===== src/rtl/scc_mem_arbiter.sv =====
// ============================================================================
//  Module   : scc_mem_arbiter
//  Brief    : Two-requester (fetch/data) arbiter onto one shared memory port,
//             with bounded data-burst fairness, halt handling and error flags.
//  Revision : 1.0 - initial release
// ============================================================================
`default_nettype none

module scc_mem_arbiter #(
    parameter int MEM_LAT        = 1,
    parameter int MAX_DATA_BURST = 3
) (
    input  logic        clk,
    input  logic        rst,
    input  logic        clk_en,
    input  logic        halt_f,
    input  logic        if_req,
    input  logic [31:0] if_addr,
    output logic        if_ack,
    output logic [31:0] if_rdata,
    input  logic        d_req,
    input  logic        d_we,
    input  logic [31:0] d_addr,
    input  logic [31:0] d_wdata,
    output logic        d_ack,
    output logic [31:0] d_rdata,
    output logic        mem_en,
    output logic        mem_we,
    output logic [31:0] mem_addr,
    output logic [31:0] mem_wdata,
    input  logic [31:0] mem_rdata,
    output logic        busy,
    output logic        halted,
    output logic [1:0]  err_bits
);

    typedef enum logic [1:0] {
        ST_IDLE   = 2'd0,
        ST_WAIT   = 2'd1,
        ST_ACK    = 2'd2,
        ST_HALTED = 2'd3
    } state_t;

    localparam logic [2:0] c_lat       = 3'(MEM_LAT);
    localparam logic [3:0] c_max_burst = 4'(MAX_DATA_BURST);

    state_t      r_state,     w_state_nxt;
    logic [2:0]  r_cnt,       w_cnt_nxt;
    logic [3:0]  r_streak,    w_streak_nxt;
    logic        r_halt_pend, w_halt_nxt;
    logic        r_grant_d,   w_grant_d_nxt;
    logic        r_mem_en_q,  w_mem_en_nxt;
    logic        r_mem_we,    w_mem_we_nxt;
    logic [31:0] r_mem_addr,  w_mem_addr_nxt;
    logic [31:0] r_mem_wdata, w_mem_wdata_nxt;
    logic [31:0] r_if_rdata,  w_if_rdata_nxt;
    logic [31:0] r_d_rdata,   w_d_rdata_nxt;
    logic [1:0]  r_err_bits,  w_err_nxt;
    logic        w_pick_d;

    // Fetch addresses are word-aligned by construction; their low bits carry no meaning.
    logic        w_unused;
    assign w_unused = ^if_addr[1:0];

    always_comb begin
        w_state_nxt     = r_state;
        w_cnt_nxt       = r_cnt;
        w_streak_nxt    = r_streak;
        w_halt_nxt      = r_halt_pend;
        w_grant_d_nxt   = r_grant_d;
        w_mem_en_nxt    = 1'b0;
        w_mem_we_nxt    = r_mem_we;
        w_mem_addr_nxt  = r_mem_addr;
        w_mem_wdata_nxt = r_mem_wdata;
        w_if_rdata_nxt  = r_if_rdata;
        w_d_rdata_nxt   = r_d_rdata;
        w_err_nxt       = r_err_bits;
        // Data has priority unless it has already won MAX_DATA_BURST contended rounds.
        w_pick_d        = d_req && !(if_req && (r_streak == c_max_burst));

        case (r_state)
            ST_IDLE: begin
                if (halt_f) begin
                    w_state_nxt = ST_HALTED;
                end else if (if_req || d_req) begin
                    w_state_nxt  = ST_WAIT;
                    w_cnt_nxt    = c_lat;
                    w_mem_en_nxt = 1'b1;
                    if (w_pick_d) begin
                        w_grant_d_nxt   = 1'b1;
                        w_mem_we_nxt    = d_we;
                        w_mem_addr_nxt  = {d_addr[31:2], 2'b00};
                        w_mem_wdata_nxt = d_wdata;
                        w_streak_nxt    = if_req ? (r_streak + 4'd1) : 4'd0;
                        if (d_addr[1:0] != 2'b00) begin
                            w_err_nxt[1] = 1'b1;
                        end
                    end else begin
                        w_grant_d_nxt   = 1'b0;
                        w_mem_we_nxt    = 1'b0;
                        w_mem_addr_nxt  = {if_addr[31:2], 2'b00};
                        w_mem_wdata_nxt = 32'd0;
                        w_streak_nxt    = 4'd0;
                    end
                end
            end
            ST_WAIT: begin
                w_halt_nxt = r_halt_pend | halt_f;
                w_cnt_nxt  = r_cnt - 3'd1;
                if (r_cnt == 3'd1) begin
                    w_state_nxt = ST_ACK;
                    if (r_grant_d) begin
                        w_d_rdata_nxt = r_mem_we ? 32'd0 : mem_rdata;
                    end else begin
                        w_if_rdata_nxt = mem_rdata;
                    end
                end
            end
            ST_ACK: begin
                w_state_nxt = (r_halt_pend || halt_f) ? ST_HALTED : ST_IDLE;
            end
            ST_HALTED: begin
                if (if_req || d_req) begin
                    w_err_nxt[0] = 1'b1;
                end
            end
            default: begin
                w_state_nxt = ST_IDLE;
            end
        endcase
    end

    always_ff @(posedge clk) begin
        if (rst) begin
            r_state     <= ST_IDLE;
            r_cnt       <= 3'd0;
            r_streak    <= 4'd0;
            r_halt_pend <= 1'b0;
            r_grant_d   <= 1'b0;
            r_mem_en_q  <= 1'b0;
            r_mem_we    <= 1'b0;
            r_mem_addr  <= 32'd0;
            r_mem_wdata <= 32'd0;
            r_if_rdata  <= 32'd0;
            r_d_rdata   <= 32'd0;
            r_err_bits  <= 2'b00;
        end else if (clk_en) begin
            r_state     <= w_state_nxt;
            r_cnt       <= w_cnt_nxt;
            r_streak    <= w_streak_nxt;
            r_halt_pend <= w_halt_nxt;
            r_grant_d   <= w_grant_d_nxt;
            r_mem_en_q  <= w_mem_en_nxt;
            r_mem_we    <= w_mem_we_nxt;
            r_mem_addr  <= w_mem_addr_nxt;
            r_mem_wdata <= w_mem_wdata_nxt;
            r_if_rdata  <= w_if_rdata_nxt;
            r_d_rdata   <= w_d_rdata_nxt;
            r_err_bits  <= w_err_nxt;
        end
    end

    // The strobe is qualified by clk_en so a stalled cycle never issues a memory access.
    assign mem_en    = r_mem_en_q & clk_en;
    assign mem_we    = r_mem_we;
    assign mem_addr  = r_mem_addr;
    assign mem_wdata = r_mem_wdata;
    assign if_ack    = (r_state == ST_ACK) & ~r_grant_d;
    assign d_ack     = (r_state == ST_ACK) &  r_grant_d;
    assign if_rdata  = r_if_rdata;
    assign d_rdata   = r_d_rdata;
    assign busy      = (r_state == ST_WAIT) | (r_state == ST_ACK);
    assign halted    = (r_state == ST_HALTED);
    assign err_bits  = r_err_bits;

endmodule

`default_nettype wire


===== config.mk =====
export PLATFORM = ihp-sg13g2
export DESIGN_NAME = scc_mem_arbiter
export DESIGN_NICKNAME = d
export VERILOG_FILES = /design/src/rtl/scc_mem_arbiter.sv
export SDC_FILE = /design/constraint.sdc
export NUM_CORES = 1
export LEC_CHECK = 0
export BUFFER_PORTS_ARGS = -buffer_cell sg13g2_buf_2
export CAP_MARGIN = 0
export CORE_MARGIN = 35
export CORE_UTILIZATION = 54
export CTS_CLUSTER_DIAMETER = 120
export CTS_CLUSTER_SIZE = 5
export DETAILED_ROUTE_END_ITERATION = 8
export HOLD_SLACK_MARGIN = 0.06
export PLACE_DENSITY_LB_ADDON = 0.05
export SYNTH_ARGS = -nofsm -noshare
export SYNTH_HDL_FRONTEND = slang
export SYNTH_SLANG_ARGS = --single-unit

===== constraint.sdc =====
create_clock -name clk -period 2.75 [get_ports clk]
set_input_delay 0.825 -clock clk [delete_from_list [all_inputs] [get_ports clk]]
set_output_delay 0.825 -clock clk [all_outputs]
set_load 0.01 [all_outputs]

# Word level (Yosys, flattened, before mapping)
# Cells that the tools add are included.
[classes] mux=18 reduce_logical=17 n_bitwise=7 n_addsub=2 n_eq_ne=9
[op_table] cell="$mux W32" n=3
[op_table] cell="$reduce_and A4 Y1" n=5
[op_table] cell="$mux W2" n=4
[op_table] cell="$mux W4" n=2
[op_table] cell="$mux W3" n=2
[op_table] cell="$ne A2 B2 Y1 const B" n=3
[op_table] cell="$pmux W2 S3" n=1
[op_table] cell="$pmux W3 S2" n=1
[op_table] cell="$reduce_and A6 Y1" n=1
[op_table] cell="$mux W1" n=5
[op_table] cell="$add A4 B1 Y4 const B" n=1
[op_table] cell="$eq A2 B2 Y1 const B" n=2
[op_table] cell="$eq A4 B2 Y1 const B" n=1
[op_table] cell="$reduce_bool A2 Y1" n=2
[op_table] cell="$and A1 B1 Y1" n=3
[op_table] cell="$eq A3 B1 Y1 const B" n=1
[op_table] cell="$ne A3 B3 Y1 const B" n=1
[op_table] cell="$reduce_and A3 Y1" n=1
[op_table] cell="$reduce_bool A3 Y1" n=1
[op_table] cell="$sub A3 B1 Y3 const B" n=1
[op_table] cell="$eq A2 B1 Y1 const B" n=1
[op_table] cell="$logic_and A1 B1 Y1" n=2
[op_table] cell="$logic_not A2 Y1" n=1
[op_table] cell="$logic_or A1 B1 Y1" n=2
[op_table] cell="other kinds (4)" n=6
[totals] inputBits=135 ff_bits=143

# Longest topological paths before layout
# Gate-level depths: netlist of the first run.
[logic_depth] depth_word=5 mapped_depth=9 mapped_depth_nobuf=5

# Worst setup path before layout of the first run
# Ideal clock, no wire load.
[synth_timing] path_kind="input-to-output" start="input clk_en" end="output mem_en" path_buffers=1 arrival_time_ns=0.979 cell_stages=2 slack_ns=0.946 cell_sequence="buf_8 and2_1"
[synth_via] elab_chain_cells=1
[synth_lines] item="from (decl)" line_no="15" rtl="input logic clk_en,"
[synth_lines] item="$and A1 B1 Y1" line_no="164" rtl="assign mem_en = r_mem_en_q & clk_en;"
[synth_lines] item="to (decl)" line_no="27" rtl="output logic mem_en,"
# Every way passes these cells.

# Worst setup path after layout of the first run
# Same ends and word-level chain as after synthesis.

==> impl_metrics.csv, run 1 <==
group,metric,value,unit
placed_design,numPortBuffers,266,
timing,drv_slew,0,
clock_tree,cts_sinks,141,
detailed_routing,wl,32.7,mm
timing,fin_tns_setup,0,ns
clock_tree,cts_buffer_depth,3,
detailed_routing,drt_iter0_drc,380,
run_status,violations,"max-fanout violations",
global_route,grt_pass1_wl,46.6,mm
detailed_routing,drtPass1Iterations,5,
global_route,antenna_found_initial,0,
yosys,ys_seq_elements,141,
yosys,synth_top_area_cell,"dfrbpq_1",
setup_path,critPathLaunchType,"input pin",
timing,finalClockSkew,0.00889,ns
placed_design,dpl.hpwl,26.7,mm
setup_path,cp.required,1.93,ns
setup_path,cp-end-kind,"primary output",
clock_tree,htreeDepth,5,
yosys,seq_area_frac_synth,58.7,%
floorplan,placementRows,38,
clock_tree,ctsRootBufferMaster,"buf_8",
final_layout,drive_gt1_share,27.7,%
timing,period_minus_slack,1.94,ns
clock_tree,cts.clk_slew.worst_paths,0.02,ns
timing,tightestPinTransition,0.339,ns
clock_tree,clkLatencyLatePin,0.37,ns
detailed_routing,num_vias,6116,
final_layout,layout-area-overhead-vs-synth,41.7,%
detailed_routing,viasPerCell,5.30,
detailed_routing,ant_nets,0,
power,power,5.64,mW
setup_path,startpoint,"clk_en",
yosys,syn-cell-area,11800,sq um
worst_hold_path,hold_class,"flip-flop to flip-flop",
detailed_routing,drt-wirelength-per-cell,28.3,um
timing,fmax,515,MHz
clock_tree,cts_tree,"built",
worst_hold_path,hold_path.startpoint,"d_rdata[19]",
floorplan,coreArea,21200,sq um
timing,slew_headroom,86.5,%
setup_path,critPathKind,"input pin to primary output",
setup_path,cp.arrival,1.12,ns
global_route,gr-total-overflow,0,
worst_hold_path,min_to,"d_rdata[19]",
power,ir_worst_vdd,8.15,mV
clock_tree,cts_resized,0,
floorplan,start_util,55.6,%
yosys,yosys_warnings,1,
yosys,synth_top_cell_area_share,58.7,%
power,cellPowerDensity,338,nW/um^2
final_layout,layout_commonest_cell,"buf_2",
setup_path,r2r_end,"mem_addr[7]",
final_layout,final_cell_mix,"buf_2, dfrbpq_1, tiehi",
yosys,synth_area_leaders,"dfrbpq_1, a21oi_1, nand2_1",
clock_tree,holdBufCountCts,0,
floorplan,die_y,218,um
floorplan,die_w,218,um
global_route,grt_pass1_vias,6145,
flow_run,drv_cap,0,
floorplan,ios,271,
clock_tree,cts_buffers,49,
setup_path,regToRegStartpoint,"r_streak[0]",
yosys,synth_cells,671,
timing,rsz0062_at_grt,"no",
global_route,gr-usage-all-layers,8.88,%
setup_path,r2r_slack,1.23,ns
timing,setup_viol,0,
run_status,status,"complete, but fails checks",
setup_path,worst_r2r_path_depth,6,
detailed_routing,drc_errors,0,
timing,hold_viol_final,0,
yosys,ys_types,28,
worst_hold_path,min_path_cells,2,
final_layout,num-nets-final,1279,
setup_path,critPathMaxFanout,7,
floorplan,dieArea,47300,sq um
power,p_leak,399,nW
clock_tree,cts_setup_buffers,0,
final_layout,num_antenna_cells,0,
floorplan,num_tap_cells,0,
global_route,grt_max_degree,17,
yosys,synth_ff_type,"dfrbpq_1",
timing,final.period_utilization,70.6,%
yosys,syn_area_per_cell,17.5,sq um
timing,drv_fanout,1,
placed_design,gp_congestion,0.604,
## worst max-delay path by stage
stage,endpoint,slack (ns),cells after the start
2_1_floorplan,mem_en,0.95,2
3_3_place_gp,if_rdata[22],0.58,8
3_5_place_dp,if_rdata[30],0.55,8
4_1_cts,mem_en,0.81,3
5_1_grt,if_ack,0.73,4
6_report,mem_en,0.81,3
## critical path: stages
cell,delay (ns)
buf_2,0.09
and2_1,0.10
buf_2,0.10
## Yosys cell counts (3+ instances only)
master and count:
a21oi_1 106, a221oi_1 30, a22oi_1 34, and2_1 6, buf_1 32, buf_2 18
buf_4 3, buf_8 10, dfrbpq_1 141, inv_1 37, nand2_1 130, nand2_2 3
nand2b_1 3, nand3b_1 36, nor2_1 48, nor2b_1 4, nor3_1 7, o21ai_1 10
## final cells by class
| type | count | area (sq um) |
|---|---|---|
| clock inverter | 13 | 70.8 |
| tie | 143 | 1040 |
| multi-input combinational | 428 | 3960 |
| clock buffer | 49 | 1500 |
| inverter | 37 | 201 |
| sequential | 141 | 6910 |
| fill | 889 | 4500 |
| timing repair buffer | 344 | 2980 |
## cells by family after synthesis
logic type | count (synthesis) | synth area share [%]
other cells | 2 | 0.123
flops | 141 | 58.7
xor+xnor | 2 | 0.247
compound gates | 180 | 15.8
mux | 1 | 0.154
buf+inv | 100 | 7.45
simple gates | 245 | 17.5
## power breakdown
group	internal, mW	switching, mW	total (mW)
clock	1.74	0.736	2.47
sequential	2.85	0.0200	2.87
combinational	0.126	0.170	0.296
total	4.71	0.926	5.64
## state kept, by name, indices dropped and copies added (netlist names)
name and count:
r_grant_d 1, err_bits 2, if_rdata 32, mem_addr 30
r_mem_en_q 1, d_rdata 32, mem_we 1, r_streak 4
r_cnt 3, r_halt_pend 1, mem_wdata 32, r_state 2
## per-stage QoR
stage	cell area, sq um	util [%]	cells	setup WS (ns)	hold WS (ns)
final	16700	78.7	1155	0.810	0.289
after detailed placement	15100	71.3	1093	0.553	0.285
after CTS	16700	78.7	1155	0.806	0.292
after floorplan	12800	-	812	0.946	0.274
after global routing	16700	78.7	1155	0.726	0.305
after global placement	15100	71.3	1093	0.585	0.280
## metal layers
layer	wire, um	up-vias	GRT usage (%)
Metal4	1030	0	0.288
Metal2	17300	2747	22.0
Metal1	-	3218	-
Metal5	0	-	0
Metal3	14300	151	14.0
Power figures use the tool's default switching activity.
==> run 2: changes to the inputs <==
- CORE_UTILIZATION: 54 -> 45
- clock period: 2.75 -> 1.6 ns (I/O delays scaled with it)
==> impl_metrics.csv, run 2 (synthesized netlist as in run 1, its figures left out) <==
group,metric,value,unit
timing,whs,0.283,ns
clock_tree,cts_tree,"built",
setup_path,path_cells,"buf_1 > and2_1 > buf_2",
detailed_routing,routedLengthmetal2,17.0,mm
floorplan,die_y,232,um
setup_path,critPathMaxFanout,7,
final_layout,fin_util,66.7,%
setup_path,critPathKind,"flip-flop to primary output",
floorplan,num_tap_cells,0,
run_status,status,"complete, but fails checks",
run_status,violations,"max-fanout violations",
power,cellPowerDensity,570,nW/um^2
setup_path,r2r_slack,0.29,ns
flow_run,drv_cap,0,
detailed_routing,dr_wl_metal3,15.5,mm
power,p_leak,639,nW
setup_path,critPathLaunchType,"flip-flop",
timing,drv_slew,0,
detailed_routing,wl_metal4,726,um
setup_path,crit_slowest_cell,"dfrbpq_1",
timing,fmax,668,MHz
floorplan,die_w,232,um
setup_path,startpoint,"r_state[0]",
global_route,grt_pass1_wl,47.7,mm
detailed_routing,num_vias,6096,
worst_hold_path,hold_class,"input pin to flip-flop",
timing,timing.final.ws_setup,0.104,ns
setup_path,worst_r2r_path_depth,8,
clock_tree,holdBufCountCts,0,
detailed_routing,drt-wirelength-per-cell,28.3,um
timing,setup_viol,0,
timing,finalClockSkew,0.00445,ns
setup_path,cp.depth,3,
placed_design,numPortBuffers,266,
power,power,9.73,mW
timing,slew_headroom,88.3,%
floorplan,start_util,45.9,%
final_layout,num_antenna_cells,0,
floorplan,coreArea,25600,sq um
global_route,grt_pass1_vias,6304,
final_layout,layout-area-overhead-vs-synth,45.1,%
timing,rsz0062_at_grt,"no",
setup_path,crit_path_end,"halted",
floorplan,placementRows,42,
clock_tree,clkLatencyLatePin,0.37,ns
floorplan,dieArea,53700,sq um
detailed_routing,drc_errors,0,
timing,drv_fanout,1,
global_route,gr-total-overflow,0,
setup_path,r2r_end,"mem_wdata[30]",
setup_path,critPathMaxStageDelay,0.23,ns
timing,period_minus_slack,1.50,ns
placed_design,gp_congestion,0.593,
clock_tree,cts_sinks,141,
floorplan,ios,271,
detailed_routing,drt_iter0_drc,378,
final_layout,layout_commonest_cell,"buf_2",
detailed_routing,wl,33.3,mm
placed_design,post-place-ws,-0.0226,ns
global_route,antenna_found_initial,0,
detailed_routing,viasPerCell,5.18,
final_layout,drive_gt1_share,30.1,%
setup_path,regToRegStartpoint,"r_streak[0]",
placed_design,dpl.hpwl,27.8,mm
final_layout,fillCellCount,1329,
clock_tree,htreeDepth,5,
power,ir_worst_vdd,18.6,mV
final_layout,final_cell_mix,"buf_2, dfrbpq_1, tiehi",
timing,fin_tns_setup,0,ns
timing,hold_viol_final,0,
clock_tree,cts.clk_slew.worst_paths,0.03,ns
setup_path,cp.arrival,1.02,ns
global_route,grt_max_degree,17,
timing,final.period_utilization,93.5,%
setup_path,cp-end-kind,"primary output",
clock_tree,ctsRootBufferMaster,"buf_8",
final_layout,num-nets-final,1301,
clock_tree,cts_resized,0,
global_route,gr-usage-all-layers,8.02,%
detailed_routing,ant_nets,0,
clock_tree,cts_buffers,49,
timing,tightestPinTransition,0.293,ns
setup_path,cp.required,1.12,ns
setup_path,path_buf_inv,2,
clock_tree,cts_setup_buffers,0,
setup_path,critPathTopFamily,"buffers and inverters",
clock_tree,cts_buffer_depth,3,
detailed_routing,drtPass1Iterations,4,
==> run 2: area by class of cell <==
| type | count | area, sq um | share of cell area (%) |
|---|---|---|---|
| inverter | 37 | 201 | 1.18 |
| clock buffer | 49 | 1500 | 8.81 |
| multi-input combinational | 428 | 3960 | 23.2 |
| sequential | 141 | 6910 | 40.5 |
| tie | 143 | 1040 | 6.08 |
| timing repair buffer | 366 | 3390 | 19.8 |
| clock inverter | 13 | 70.8 | 0.414 |
==> run 2: where the power goes <==
part / total (mW) / switching, mW / internal, mW
logic: 0.538 / 0.293 / 0.244
registers: 4.94 / 0.0357 / 4.90
clock network: 4.25 / 1.26 / 2.99
total: 9.73 / 1.59 / 8.13
==> run 2: how the worst min path moves through the flow <==
stage / from / endpoint / cells after the start
2_1_floorplan: r_halt_pend / r_halt_pend / 2
3_3_place_gp: if_rdata[3] / if_rdata[3] / 2
3_5_place_dp: d_rdata[13] / d_rdata[13] / 2
4_1_cts: if_addr[23] / mem_addr[23] / 3
5_1_grt: mem_rdata[16] / if_rdata[16] / 3
6_report: mem_rdata[16] / if_rdata[16] / 3
==> run 2: worst reg2reg max path, delay by kind of cell, from the launching register on <==
family,cells,stage delay (ns)
AO/OA/AOI/OAI,2,0.29
buffers and inverters,3,0.34
AND/OR/NAND/NOR,3,0.30
flip-flops,1,0.24
==> run 2: metal layers <==
metal	GRT usage, %	up-vias	share of wire, %
Metal1	-	3263	-
Metal2	19.1	2748	51
Metal3	13.4	85	47
Metal4	0.0869	0	2.2
Metal5	0	-	0
==> run 2: through the flow <==
step           cell area (sq um)  std cells
2_1_floorplan              12800        812
4_1_cts                    17100       1177
5_1_grt                    17100       1177
3_5_place_dp               15500       1115
6_report                   17100       1177
3_3_place_gp               15500       1114
==> run 3: changes to the inputs <==
- CTS_CLUSTER_DIAMETER: 120 -> 50
- RECOVER_POWER: default -> 25
==> impl_metrics.csv, run 3 (synthesized netlist as in run 1, its figures left out) <==
group,metric,value,unit
clock_tree,cts_setup_buffers,0,
setup_path,cp.arrival,1.02,ns
placed_design,numPortBuffers,266,
detailed_routing,wl,33.2,mm
setup_path,startpoint,"r_state[0]",
floorplan,ios,271,
final_layout,layout-area-overhead-vs-synth,44.1,%
flow_run,drv_cap,0,
timing,finalClockSkew,0.00475,ns
floorplan,coreArea,25600,sq um
detailed_routing,drc_errors,0,
global_route,grt_max_degree,17,
placed_design,gp_congestion,0.593,
final_layout,final_cell_mix,"buf_2, dfrbpq_1, tiehi",
floorplan,dieArea,53700,sq um
detailed_routing,ant_nets,0,
setup_path,critPathMaxStageDelay,0.23,ns
clock_tree,cts_tree,"built",
timing,setup_viol,0,
floorplan,num_tap_cells,0,
floorplan,start_util,45.9,%
clock_tree,cts_buffer_depth,3,
detailed_routing,drt-wirelength-per-cell,28.2,um
clock_tree,clkLatencyLatePin,0.37,ns
timing,drv_slew,0,
worst_hold_path,hold_class,"input pin to flip-flop",
global_route,gr-usage-all-layers,8.02,%
clock_tree,cts_buffers,49,
power,ir_worst_vdd,18.5,mV
timing,fmax,668,MHz
final_layout,layout.cells.non_filler,1177,
power,power,9.72,mW
clock_tree,cts_resized,0,
floorplan,die_w,232,um
power,cellPowerDensity,573,nW/um^2
setup_path,path_cells,"buf_1 > and2_1 > buf_2",
timing,tightestPinTransition,0.300,ns
clock_tree,holdBufCountCts,0,
global_route,grt_pass1_vias,6304,
final_layout,drive_gt1_share,25.3,%
placed_design,dpl.hpwl,27.8,mm
run_status,violations,"max-fanout violations",
timing,slew_headroom,88.0,%
global_route,gr-total-overflow,0,
final_layout,layout_commonest_cell,"buf_2",
timing,hold_viol_final,0,
clock_tree,cts.clk_slew.worst_paths,0.03,ns
timing,timing.final.ws_setup,0.104,ns
clock_tree,htreeDepth,5,
timing,final.period_utilization,93.5,%
setup_path,critPathMaxFanout,7,
global_route,antenna_found_initial,0,
setup_path,regToRegStartpoint,"r_state[0]",
setup_path,critPathKind,"flip-flop to primary output",
run_status,status,"complete, but fails checks",
setup_path,cp-end-kind,"primary output",
floorplan,placementRows,42,
timing,whs,0.282,ns
final_layout,num-nets-final,1301,
final_layout,num_antenna_cells,0,
clock_tree,cts_sinks,141,
timing,rsz0062_at_grt,"no",
setup_path,crit_slowest_cell,"dfrbpq_1",
floorplan,die_y,232,um
timing,period_minus_slack,1.50,ns
global_route,grt_pass1_wl,47.7,mm
worst_hold_path,hold_path.startpoint,"mem_rdata[16]",
setup_path,cp.required,1.12,ns
final_layout,fillCellCount,1350,
power,p_leak,639,nW
detailed_routing,viasPerCell,5.15,
placed_design,post-place-ws,-0.0226,ns
setup_path,critPathLaunchType,"flip-flop",
placed_design,dp_cells,1115,
detailed_routing,drtPass1Iterations,4,
detailed_routing,num_vias,6065,
timing,drv_fanout,1,
setup_path,r2r_slack,0.28,ns
detailed_routing,drt_iter0_drc,372,
clock_tree,ctsRootBufferMaster,"buf_8",
-- run 3: layer usage --
layer	routed length, um	global-route usage, %	share of wire (%)	vias to the layer above
Metal2	17000	19.1	51	2715
Metal3	15500	13.4	47	89
Metal1	-	-	-	3261
Metal5	0	0	0	-
Metal4	758	0.0869	2.3	0
-- run 3: critical path, delay by kind of cell, from the launching register on --
kind	cells	cell delay (ns)
AND/OR/NAND/NOR	1	0.14
buffers and inverters	2	0.28
flip-flops	1	0.23
-- run 3: metrics by stage --
step	setup TNS, ns	instance area [sq um]	utilization [%]
after floorplan	0	12800	-
after global placement	0	15500	60.5
after CTS	0	17100	66.7
final	0	17000	66.2
after detailed placement	-0.144	15500	60.5
after global routing	0	17000	66.2
-- run 3: power breakdown --
part           total, mW  switching, mW  internal [mW]
Sequential          4.94         0.0353           4.90
Clock               4.25           1.27           2.99
Combinational      0.525          0.293          0.232
-- run 3: area by class of cell --
class | count | area, sq um | share of cell area (%)
flip-flops and latches | 141 | 6910 | 40.7
multi-input cells | 428 | 3960 | 23.4
repair buffers | 366 | 3270 | 19.3
clock buffers | 49 | 1500 | 8.87
tie cells | 143 | 1040 | 6.12
inverters | 37 | 201 | 1.19
clock inverters | 13 | 70.8 | 0.417
-- run 3: path summary, 6_finish.rpt --
path | to | depth (start not counted)
worst min register to register | d_rdata[13] | 2
worst max register to register | mem_wdata[13] | 8
worst min-delay path | if_rdata[16] | 3
worst max-delay path | halted | 3
